### src/rtl/cpu_mode_ctrl.sv
// CPU clock-mode controller: stalls the CPU, waits for it to go idle,
// flips cmode, holds for a settle time, then releases the CPU.
module cpu_mode_ctrl #(
    parameter int   SETTLE_CYCLES  = 8,
    parameter int   TIMEOUT_CYCLES = 64,
    parameter logic RESET_MODE     = 1'b0
) (
    input  logic       sysclk,
    input  logic       rst,
    input  logic       req_valid,
    input  logic       req_mode,
    output logic       req_ready,
    input  logic       cpu_idle,
    output logic       cpu_hold,
    output logic       cmode,
    output logic       busy,
    output logic       done,
    output logic       err_timeout,
    output logic [7:0] sw_count
);

    typedef enum logic [2:0] {
        IDLE,
        DRAIN,
        SWITCH,
        RELEASE,
        FAIL
    } state_t;

    localparam logic [9:0] TO_LAST = 10'(TIMEOUT_CYCLES);
    localparam logic [7:0] ST_LAST = 8'(SETTLE_CYCLES - 1);

    state_t     state;
    logic [9:0] wcnt;
    logic [7:0] scnt;
    logic       mode_q;
    logic       noop_q;
    logic       hs;

    assign hs = req_valid & req_ready;

    always_ff @(posedge sysclk or posedge rst) begin
        if (rst) begin
            state    <= IDLE;
            wcnt     <= '0;
            scnt     <= '0;
            mode_q   <= RESET_MODE;
            noop_q   <= 1'b0;
            cmode    <= RESET_MODE;
            sw_count <= '0;
        end else begin
            noop_q <= 1'b0;
            unique case (state)
                IDLE: begin
                    if (hs) begin
                        mode_q <= req_mode;
                        if (req_mode == cmode) begin
                            noop_q <= 1'b1;
                        end else begin
                            state <= DRAIN;
                            wcnt  <= 10'd1;
                        end
                    end
                end
                // cpu_idle wins over the timeout in the last wait cycle
                DRAIN: begin
                    if (cpu_idle) begin
                        state <= SWITCH;
                        cmode <= mode_q;
                        wcnt  <= '0;
                        scnt  <= '0;
                    end else if (wcnt == TO_LAST) begin
                        state <= FAIL;
                        wcnt  <= '0;
                    end else begin
                        wcnt <= wcnt + 10'd1;
                    end
                end
                SWITCH: begin
                    if (scnt == ST_LAST) begin
                        state <= RELEASE;
                        scnt  <= '0;
                    end else begin
                        scnt <= scnt + 8'd1;
                    end
                end
                RELEASE: begin
                    state    <= IDLE;
                    sw_count <= sw_count + 8'd1;
                end
                FAIL: begin
                    state <= IDLE;
                end
                default: begin
                    state <= IDLE;
                end
            endcase
        end
    end

    assign req_ready   = (state == IDLE);
    assign busy        = (state != IDLE);
    assign cpu_hold    = (state == DRAIN) || (state == SWITCH);
    assign done        = (state == RELEASE) || noop_q;
    assign err_timeout = (state == FAIL);

endmodule

### config.mk
export PLATFORM = asap7
export DESIGN_NAME = cpu_mode_ctrl
export DESIGN_NICKNAME = d
export VERILOG_FILES = /design/src/rtl/cpu_mode_ctrl.sv
export SDC_FILE = /design/constraint.sdc
export NUM_CORES = 1
export LEC_CHECK = 0
export BUFFER_PORTS_ARGS = -buffer_cell BUFx4_ASAP7_75t_R
export CAP_MARGIN = 20
export CORE_ASPECT_RATIO = 1.75
export CORE_MARGIN = 1
export CORE_UTILIZATION = 50
export CORNER = BC
export CTS_CLUSTER_DIAMETER = 25
export CTS_CLUSTER_SIZE = 14
export DETAILED_ROUTE_END_ITERATION = 12
export GPL_TIMING_DRIVEN = 0
export PLACE_DENSITY = 0.74
export SLEW_MARGIN = 20
export SYNTH_ARGS = -nofsm -noshare
export SYNTH_HDL_FRONTEND = slang
export SYNTH_SLANG_ARGS = --single-unit
### constraint.sdc
# times in ps, capacitances in fF
create_clock -name sysclk -period 180 [get_ports sysclk]
set_clock_uncertainty 10 [all_clocks]
set_input_delay 18 -clock sysclk [delete_from_list [all_inputs] [get_ports sysclk]]
set_output_delay 18 -clock sysclk [all_outputs]
set_load 2 [all_outputs]
==> run metrics, run 1 <==
Cell Pwr Density=38800 nW/µm²; hpwl dp=367 µm; Core Rows=34; total I/O pin count=19; Worst EP required=194 ps; total routed wirelength=529 µm; Inst Count DP=289; Netlist cell types=27; fraction of registers with async set or reset after synthesis=100%; DR iter-0 viols=20; synthesized area=25.5 µm²; XOR/XNOR Fraction of Synth Area=4.51%; pin slew with the least headroom to its limit=201 ps; reg-to-reg slack, setup=-15 ps; # setup viols final=27; Ys Warns=1; Final Cycle Share=109%; H-Tree Depth=2; CTS max path bufs=2; Setup Total Neg Slack=-209 ps; Synth Register Bits=32; Worst Reg-to-Reg Cells=6; main combinational cell family by area after synthesis=simple AND/OR/NAND/NOR gates; number of CTS-inserted buffers=5; Leak Pwr=0.0183 µW; All-Layer GR Usage=7.92%; share of layout cells above drive strength 1=37.7%; first-pass GRT wire length=862 µm; # diodes=0; top-area cell type share of the netlist area=47.5%; hold_sp=req_mode; top-count cell post-synth=DFFASRHQNx1; CP startpoint=state[2]; Worst Hold Class=in2reg; Final WS setup=-15.4 ps; post-synthesis simple-gate area fraction=23.1%; CP Max Fanout=8; Buf/Inv on CP=2; Net Sw Frac=40.0%; Port Buffer Count=18; area leader, netlist=DFFASRHQNx1; register area share after synthesis=47.5%; P&R area growth vs syn=36.7%; Critical-path top delay cell=DFFASRHQNx1; M4 WL post-DR=32 µm; Starting Density=52.0%; Worst setup SP type=flip-flop; Seq pwr share=25.7%; Pins Over Slew Limit=0; Die ar.=84.8 µm²; vias in the first global route=1954; Crit Path Class=reg2reg; DR top layer=M5; combinational share of power=61.2%; clock sinks=32; status=complete, but fails checks; post-route insts no fill=328; Synth Instances=172; synth cell count leaders=DFFASRHQNx1 (32), INVx1 (21), OAI21x1 (18); clock-pin slew on the worst setup and hold paths=23 ps; largest net degree at the start of global routing=33; Compound-Gate Fraction of Synth Area=19.3%; crit path DAT=209 ps; drt via density=5.96; max-cap violation count=0; Endpoint, Worst Hold=mode_q; Antenna Violating Nets Remaining=0; largest cells by area after synthesis=DFFASRHQNx1 (47%), OAI21x1 (8.2%), OR3x1 (4.1%); die width=7.40 µm; pre-CTS WS=-15.3 ps; Switching Power=542 µW; Max stage delay on crit path=57 ps; cell family with most CP delay=flip-flops; Int Pwr=813 µW; clock latency on the worst-skew pair=38 ps; crit path cell chain=AND2x2 > BUFx3 > AOI22x1 > BUFx6f > OR4x1 > AND3x1; # DRC=0; Main synth FF type=DFFASRHQNx1; f_max=5.12 GHz; Die Ht=11.5 µm; nets=264; post-DR wirelength/cell=1.61 µm; CP endpoint kind=flip-flop; R2R Path End=wcnt[8]; relative slew slack=37.2%; syn avg cell area=0.149 µm²; Pre-antenna DRT Iters=3; WHS=2.57 ps; grt ovf=0; final hold violation count=0; vias=1954; synthesized-area fraction occupied by adder cells=0%; Final min period=195 ps; RSZ-0062 raised after global routing=true; failing checks=negative setup slack; Peak VDD IR=16000 µV; Final GP Congestion=0.549; clock share of power=13.1%; CTS tree=built; root buffer cell=BUFx2; Fillers=262; post-route M2 wirelength=152 µm; M3 WL=329 µm; worst hold path cell count=3; core area=49.1 µm²; RR Startpoint=state[2]
## cell usage in the layout (no fill, tap or decap), types with 4 or more instances in the layout
cell / netlist / final
OR3x1: 12 / 11
TIEHIx1: 1 / 32
NAND2x1: 9 / 9
OA21x2: 5 / 5
BUFx4: 0 / 15
OR2x2: 5 / 5
OR4x1: 7 / 6
BUFx6f: 1 / 8
BUFx3: 1 / 22
XNOR2x2: 5 / 5
AND3x1: 8 / 6
OA211x2: 7 / 7
NOR2x1: 6 / 6
AO21x1: 4 / 4
DFFASRHQNx1: 32 / 32
AND2x2: 8 / 6
INVx1: 21 / 18
BUFx2: 3 / 12
OAI21x1: 18 / 19
## power groups by stage
| stage | logic, µW | clock network (µW) | registers [µW] |
|---|---|---|---|
| 2_1_floorplan | 462 | 0 | 355 |
| 3_3_place_gp | 576 | 0 | 362 |
| 3_5_place_dp | 587 | 0 | 365 |
| 4_1_cts | 782 | 179 | 346 |
| 5_1_grt | 857 | 186 | 352 |
| 6_report | 830 | 177 | 348 |
## routing by layer
| metal | track usage (%) | vias to the layer above |
|---|---|---|
| M7 | 0 | - |
| M6 | 0 | 0 |
| M5 | 2.64 | 0 |
| M4 | 1.86 | 18 |
| M3 | 19.3 | 99 |
| M2 | 13.6 | 1098 |
| M1 | - | 739 |
## cell families (layout without fill, tap and decap cells)
family                 after synthesis  count (layout)
AO/OA/AOI/OAI                       43              44
XOR/XNOR                             7               7
buffers and inverters               26              82
flip-flops                          32              32
other                                1              32
AND/OR/NAND/NOR                     63              63
## through the flow
step                      total power [µW]  instance area, µm²  utilization (%)
after floorplan                        817                26.9                -
after CTS                             1310                34.0             69.3
after detailed placement               952                30.7             62.6
final                                 1360                34.9             71.2
after global placement                 939                30.7             62.6
after global routing                  1390                34.9             71.2
## worst reg2reg max path, delay by kind of cell, from the launching register on
kind,cells,stage delay (ps)
buf+inv,2,36
simple gates,3,59
compound gates,1,20
flops,1,57
## what timing repair did
action / in CTS / in global routing
gates cloned: 2 / 0
pin swaps: 22 / 17
setup buffers: 20 / 7
hold buffers: 3 / 0
resized for setup: 12 / 7
endpoints found under the hold margin: 4 / 0
endpoints found under the setup margin: 22 / 27
## worst max-delay path by stage
stage              end  slack (ps)  depth (start not counted)
3_5_place_dp   wcnt[1]         -15                          4
4_1_cts        scnt[6]         -14                          6
6_report       wcnt[8]         -15                          6
5_1_grt        wcnt[8]         -18                          6
3_3_place_gp   wcnt[2]         -15                          4
2_1_floorplan  wcnt[2]          -3                          4
## flip-flops by register name (all words and copies together), names as in the netlist
register	count
wcnt	10
scnt	8
sw_count	8
state	3
cmode	1
mode_q	1
noop_q	1
## area by class of cell
| cell class | instances | area [µm²] | share of cell area (%) |
|---|---|---|---|
| plain buffers | 4 | 0.437 | 1.25 |
| clock buffers | 7 | 0.671 | 1.92 |
| clock inverters | 1 | 0.0729 | 0.209 |
| inverters | 21 | 0.977 | 2.80 |
| multi-input cells | 114 | 12.4 | 35.5 |
| flip-flops and latches | 32 | 12.1 | 34.7 |
| well taps | 68 | 1.98 | 5.68 |
| tie cells | 32 | 1.40 | 4.01 |
| repair buffers | 49 | 4.86 | 13.9 |
Power figures use the tool's default switching activity.
==> inputs of run 2 (changes only) <==
RECOVER_POWER = 100   (was not set)
==> run metrics, run 2 (synthesis gave the netlist of run 1 again) <==
relative slew slack=37.2% (unchanged); CP endpoint kind=flip-flop (unchanged); Final GP Congestion=0.549 (unchanged); post-DR wirelength/cell=1.61 µm (unchanged); Setup Total Neg Slack=-209 ps (about the same); failing checks=negative setup slack (unchanged); Worst setup SP type=flip-flop (unchanged); # setup viols final=27 (unchanged); vias=1954 (unchanged); Worst Hold Class=in2reg (unchanged); Worst Reg-to-Reg Cells=6 (unchanged); Antenna Violating Nets Remaining=0 (unchanged); root buffer cell=BUFx2 (unchanged); Worst EP required=194 ps (about the same); share of layout cells above drive strength 1=37.7% (unchanged); M3 WL=329 µm (unchanged); core area=49.1 µm² (unchanged); DR top layer=M5 (unchanged); Final min period=195 ps (about the same); worst hold path cell count=3 (unchanged); f_max=5.12 GHz (about the same); pre-CTS WS=-15.3 ps (unchanged); Starting Density=52.0% (unchanged); # diodes=0 (unchanged); CTS tree=built (unchanged); clock sinks=32 (unchanged); PnR Total Power=1350 µW (was 1360 µW); clock-pin slew on the worst setup and hold paths=23 ps (about the same); grt ovf=0 (unchanged); nets=264 (unchanged); Die ar.=84.8 µm² (unchanged); # DRC=0 (unchanged); Pins Over Slew Limit=0 (unchanged); Final WS setup=-15.4 ps (about the same); Peak VDD IR=15900 µV (was 16000 µV); clock latency on the worst-skew pair=38 ps (about the same); H-Tree Depth=2 (unchanged); final hold violation count=0 (unchanged); Core Rows=34 (unchanged); Final Cycle Share=109% (about the same); Biggest register=wcnt (unchanged); M4 WL post-DR=32 µm (unchanged); RSZ-0062 raised after global routing=true (unchanged); max-cap violation count=0 (unchanged); hpwl dp=367 µm (unchanged); largest net degree at the start of global routing=33 (unchanged); vias in the first global route=1954 (unchanged); Leak Pwr=0.0183 µW (about the same); post-route M2 wirelength=152 µm (unchanged); Die Ht=11.5 µm (unchanged); All-Layer GR Usage=7.92% (unchanged); Crit Path Class=reg2reg (unchanged); drt via density=5.96 (unchanged); status=complete, but fails checks (unchanged); Pre-antenna DRT Iters=3 (unchanged); most frequent cells in the layout=DFFASRHQNx1 (32), TIEHIx1 (32), BUFx3 (21), OAI21x1 (19), INVx1 (18) (was DFFASRHQNx1 (32), TIEHIx1 (32), BUFx3 (22), OAI21x1 (19), INVx1 (18)); DR iter-0 viols=20 (unchanged); die width=7.40 µm (unchanged); P&R area growth vs syn=36.6% (was 36.7%); number of CTS-inserted buffers=5 (unchanged); Port Buffer Count=18 (unchanged); max FFs per register=10 (unchanged); Cell Pwr Density=38800 nW/µm² (about the same); total routed wirelength=529 µm (unchanged); first-pass GRT wire length=862 µm (unchanged); total I/O pin count=19 (unchanged); CP Max Fanout=8 (unchanged); Top Registers=wcnt (10), scnt (8), sw_count (8) (unchanged); CTS max path bufs=2 (unchanged); crit path DAT=209 ps (about the same); pin slew with the least headroom to its limit=201 ps (unchanged)
## run 2: cell types whose count changed in the layout (fill, tap and decap cells not counted)
cell | previous run | this run
BUFx3 | 22 | 21
BUFx2 | 12 | 13
## run 2: layer usage
layer / track usage [%] / vias up
M5: 2.64 / 0
M7: 0 / -
M3: 19.3 / 99
M2: 13.6 / 1098
M6: 0 / 0
M4: 1.86 / 18
M1: - / 739
## run 2: worst paths after layout
path	from	end	slack [ps]
max in group asynchronous	rst	wcnt[1]	105
max reg2reg	state[2]	wcnt[8]	-15
max	state[2]	wcnt[8]	-15
min reg2reg	scnt[7]	scnt[7]	34
min	req_mode	mode_q	3
min in group asynchronous	rst	sw_count[4]	25
## run 2: timing repair
action	in CTS	in global routing
setup buffers	20	7
cloned	2	0
endpoints found under the hold margin	4	0
pin swaps	22	17
resized for setup	12	7
setup endpoints to repair	22	27
hold buffers	3	0
## run 2: final cells by class
cell class,instances,area [µm²]
multi-input combinational,114,12.4
clock inverter,1,0.0729
timing repair buffer,49,4.84
sequential,32,12.1
fill,263,14.2
buffer,4,0.437
tap,68,1.98
inverter,21,0.977
tie,32,1.40
clock buffer,7,0.671
## run 2: critical path, stage by stage (launching register included)
cell,delay (ps)
DFFASRHQNx1,57
AND2x2,25
BUFx3,14
AOI22x1,20
BUFx6f,21
OR4x1,14
AND3x1,18
## run 2: stage by stage
step                area, µm²  hold slack [ps]  util, %  instances
CTS                      34.0             1.51     69.3        321
global placement         30.7             31.3     62.6        289
global route             34.9            0.918     71.1        328
detailed placement       30.7             31.8     62.6        289
finish                   34.9             2.57     71.1        328
floorplan                26.9             12.0        -        203
## run 2: where the power goes
group | switching, µW | leakage [µW] | internal [µW]
clock network | 92.8 | 0.000538 | 84.6
registers | 62.4 | 0.00340 | 285
logic | 387 | 0.0143 | 441
total | 542 | 0.0183 | 811
==> inputs of run 3 (changes only) <==
CORE_UTILIZATION = 40   (was 50)
PLACE_DENSITY = not set   (was 0.74)
==> run metrics, run 3 (synthesis gave the netlist of run 1 again) <==
post-DR wirelength/cell=1.47 µm (was 1.61 µm); RSZ-0062 raised after global routing=true (unchanged); Buf/Inv on CP=3 (was 2); share of layout cells above drive strength 1=36.6% (was 37.7%); CP startpoint=state[1] (was state[2]); crit path cell chain=BUFx3 > AND3x2 > INVx1 > BUFx4 (was AND2x2 > BUFx3 > AOI22x1 > BUFx6f > OR4x1 > AND3x1); Die ar.=101 µm² (was 84.8 µm²); hold_sp=req_mode (unchanged); core area=61.5 µm² (was 49.1 µm²); post-route insts no fill=333 (was 328); Die Ht=12.6 µm (was 11.5 µm); relative slew slack=38.0% (was 37.2%); nets=261 (was 264); grt ovf=0 (unchanged); status=complete, but fails checks (unchanged); Max stage delay on crit path=56 ps (was 57 ps); final hold violation count=0 (unchanged); DR iter-0 viols=21 (was 20); post-route M2 wirelength=169 µm (was 152 µm); max FFs per register=10 (unchanged); max-cap violation count=0 (unchanged); largest net degree at the start of global routing=33 (unchanged); Starting Density=41.5% (was 52.0%); Int Pwr=814 µW (was 811 µW); f_max=5.12 GHz (about the same); Cell Pwr Density=38900 nW/µm² (was 38800 nW/µm²); Net Sw Frac=40.0% (was 40.1%); pin slew with the least headroom to its limit=198 ps (was 201 ps); clock sinks=32 (unchanged); # DRC=0 (unchanged); Worst Hold Class=in2reg (unchanged); drt via density=5.62 (was 5.96); Biggest register=wcnt (unchanged); Final GP Congestion=0.515 (was 0.549); DR top layer=M5 (unchanged); total routed wirelength=488 µm (was 529 µm); Top Registers=wcnt (10), scnt (8), sw_count (8) (unchanged); number of CTS-inserted buffers=5 (unchanged); Peak VDD IR=5950 µV (was 15900 µV); Core Rows=38 (was 34); Inst Count DP=297 (was 289); hpwl dp=330 µm (was 367 µm); first-pass GRT wire length=815 µm (was 862 µm); die width=8.04 µm (was 7.40 µm); CTS tree=built (unchanged); Worst EP required=152 ps (was 194 ps); Switching Power=542 µW (about the same); failing checks=negative setup slack (unchanged); P&R area growth vs syn=36.2% (was 36.6%); Seq pwr share=25.0% (was 25.7%); fin area=34.8 µm² (was 34.9 µm²); clock latency on the worst-skew pair=37 ps (was 38 ps); Worst setup SP type=flip-flop (unchanged); Setup Total Neg Slack=-136 ps (was -209 ps); Critical-path top delay cell=DFFASRHQNx1 (unchanged); pre-CTS WS=-18.1 ps (was -15.3 ps); CP endpoint kind=primary output (was flip-flop); clock share of power=13.5% (was 13.1%); CTS max path bufs=2 (unchanged); crit path DAT=167 ps (was 209 ps); H-Tree Depth=2 (unchanged); root buffer cell=BUFx2 (unchanged); M3 WL=279 µm (was 329 µm); clock-pin slew on the worst setup and hold paths=23 ps (about the same); Pre-antenna DRT Iters=2 (was 3); Final WS setup=-15.2 ps (was -15.4 ps); RR Startpoint=state[1] (was state[2]); Port Buffer Count=18 (unchanged); M4 WL post-DR=24 µm (was 32 µm); All-Layer GR Usage=6.26% (was 7.92%); Antenna Violating Nets Remaining=0 (unchanged); # setup viols final=19 (was 27); Leak Pwr=0.0175 µW (was 0.0183 µW); CP Max Fanout=5 (was 8); PnR Total Power=1360 µW (was 1350 µW); most frequent cells in the layout=DFFASRHQNx1 (32), TIEHIx1 (32), INVx1 (20), OAI21x1 (19), BUFx3 (16) (was DFFASRHQNx1 (32), TIEHIx1 (32), BUFx3 (21), OAI21x1 (19), INVx1 (18)); # diodes=0 (unchanged); combinational share of power=61.5% (was 61.2%); cell family with most CP delay=flip-flops (unchanged); total I/O pin count=19 (unchanged); vias=1871 (was 1954); Crit Path Class=reg2out (was reg2reg); vias in the first global route=1816 (was 1954); Final min period=195 ps (about the same); Placed Area=31.0 µm² (was 30.7 µm²); Pins Over Slew Limit=0 (unchanged); Final Cycle Share=108% (was 109%)
run 3: cell type report:
| cell class | instances | area, µm² |
|---|---|---|
| Timing Repair Buffer | 45 | 4.39 |
| Sequential cell | 32 | 12.1 |
| Clock buffer | 7 | 0.714 |
| Multi-Input combinational cell | 115 | 12.5 |
| Inverter | 21 | 0.933 |
| Tie cell | 32 | 1.40 |
| Tap cell | 76 | 2.22 |
| Clock inverter | 1 | 0.0729 |
| Buffer | 4 | 0.452 |
| Fill cell | 340 | 26.7 |
run 3: routing by layer:
metal  up-vias  track usage [%]
M2        1057             11.9
M6           0                0
M5           0             2.13
M1         734                -
M7           -                0
M3          61             14.4
M4          19             1.89
run 3: path summary, 6_finish.rpt:
kind                            slack [ps]          end  cells after the start
worst min-delay path                     2       mode_q                      3
max in group asynchronous              104      wcnt[6]                      2
worst max register to register         -12  sw_count[2]                      5
worst min register to register          32  sw_count[7]                      2
worst max-delay path                   -15         busy                      4
min in group asynchronous               22  sw_count[3]                      2
run 3: worst register-to-register path: stages, from the launching register on:
cell	delay [ps]
DFFASRHQNx1	57
BUFx3	23
OR3x2	26
BUFx2	19
OR3x1	24
XNOR2x2	21
run 3: what timing repair did:
item / CTS / global route
pin swaps: 19 / 13
setup buffers: 21 / 2
endpoints found under the setup margin: 19 / 25
hold endpoints to repair: 4 / 0
gates cloned: 2 / 1
hold buffers: 3 / 0
gates resized for setup: 18 / 5
run 3: through the flow:
stage          util, %  hold slack (ps)
6_report          56.6             1.72
3_3_place_gp      50.3             31.5
3_5_place_dp      50.3             31.3
4_1_cts           56.3             1.06
2_1_floorplan        -             12.0
5_1_grt           56.6           0.0698
run 3: power by group through the flow:
| stage | clock network, µW | registers (µW) | logic (µW) |
|---|---|---|---|
| floorplan | 0 | 355 | 462 |
| global placement | 0 | 365 | 586 |
| detailed placement | 0 | 366 | 585 |
| CTS | 188 | 340 | 807 |
| global route | 195 | 344 | 868 |
| finish | 183 | 339 | 833 |
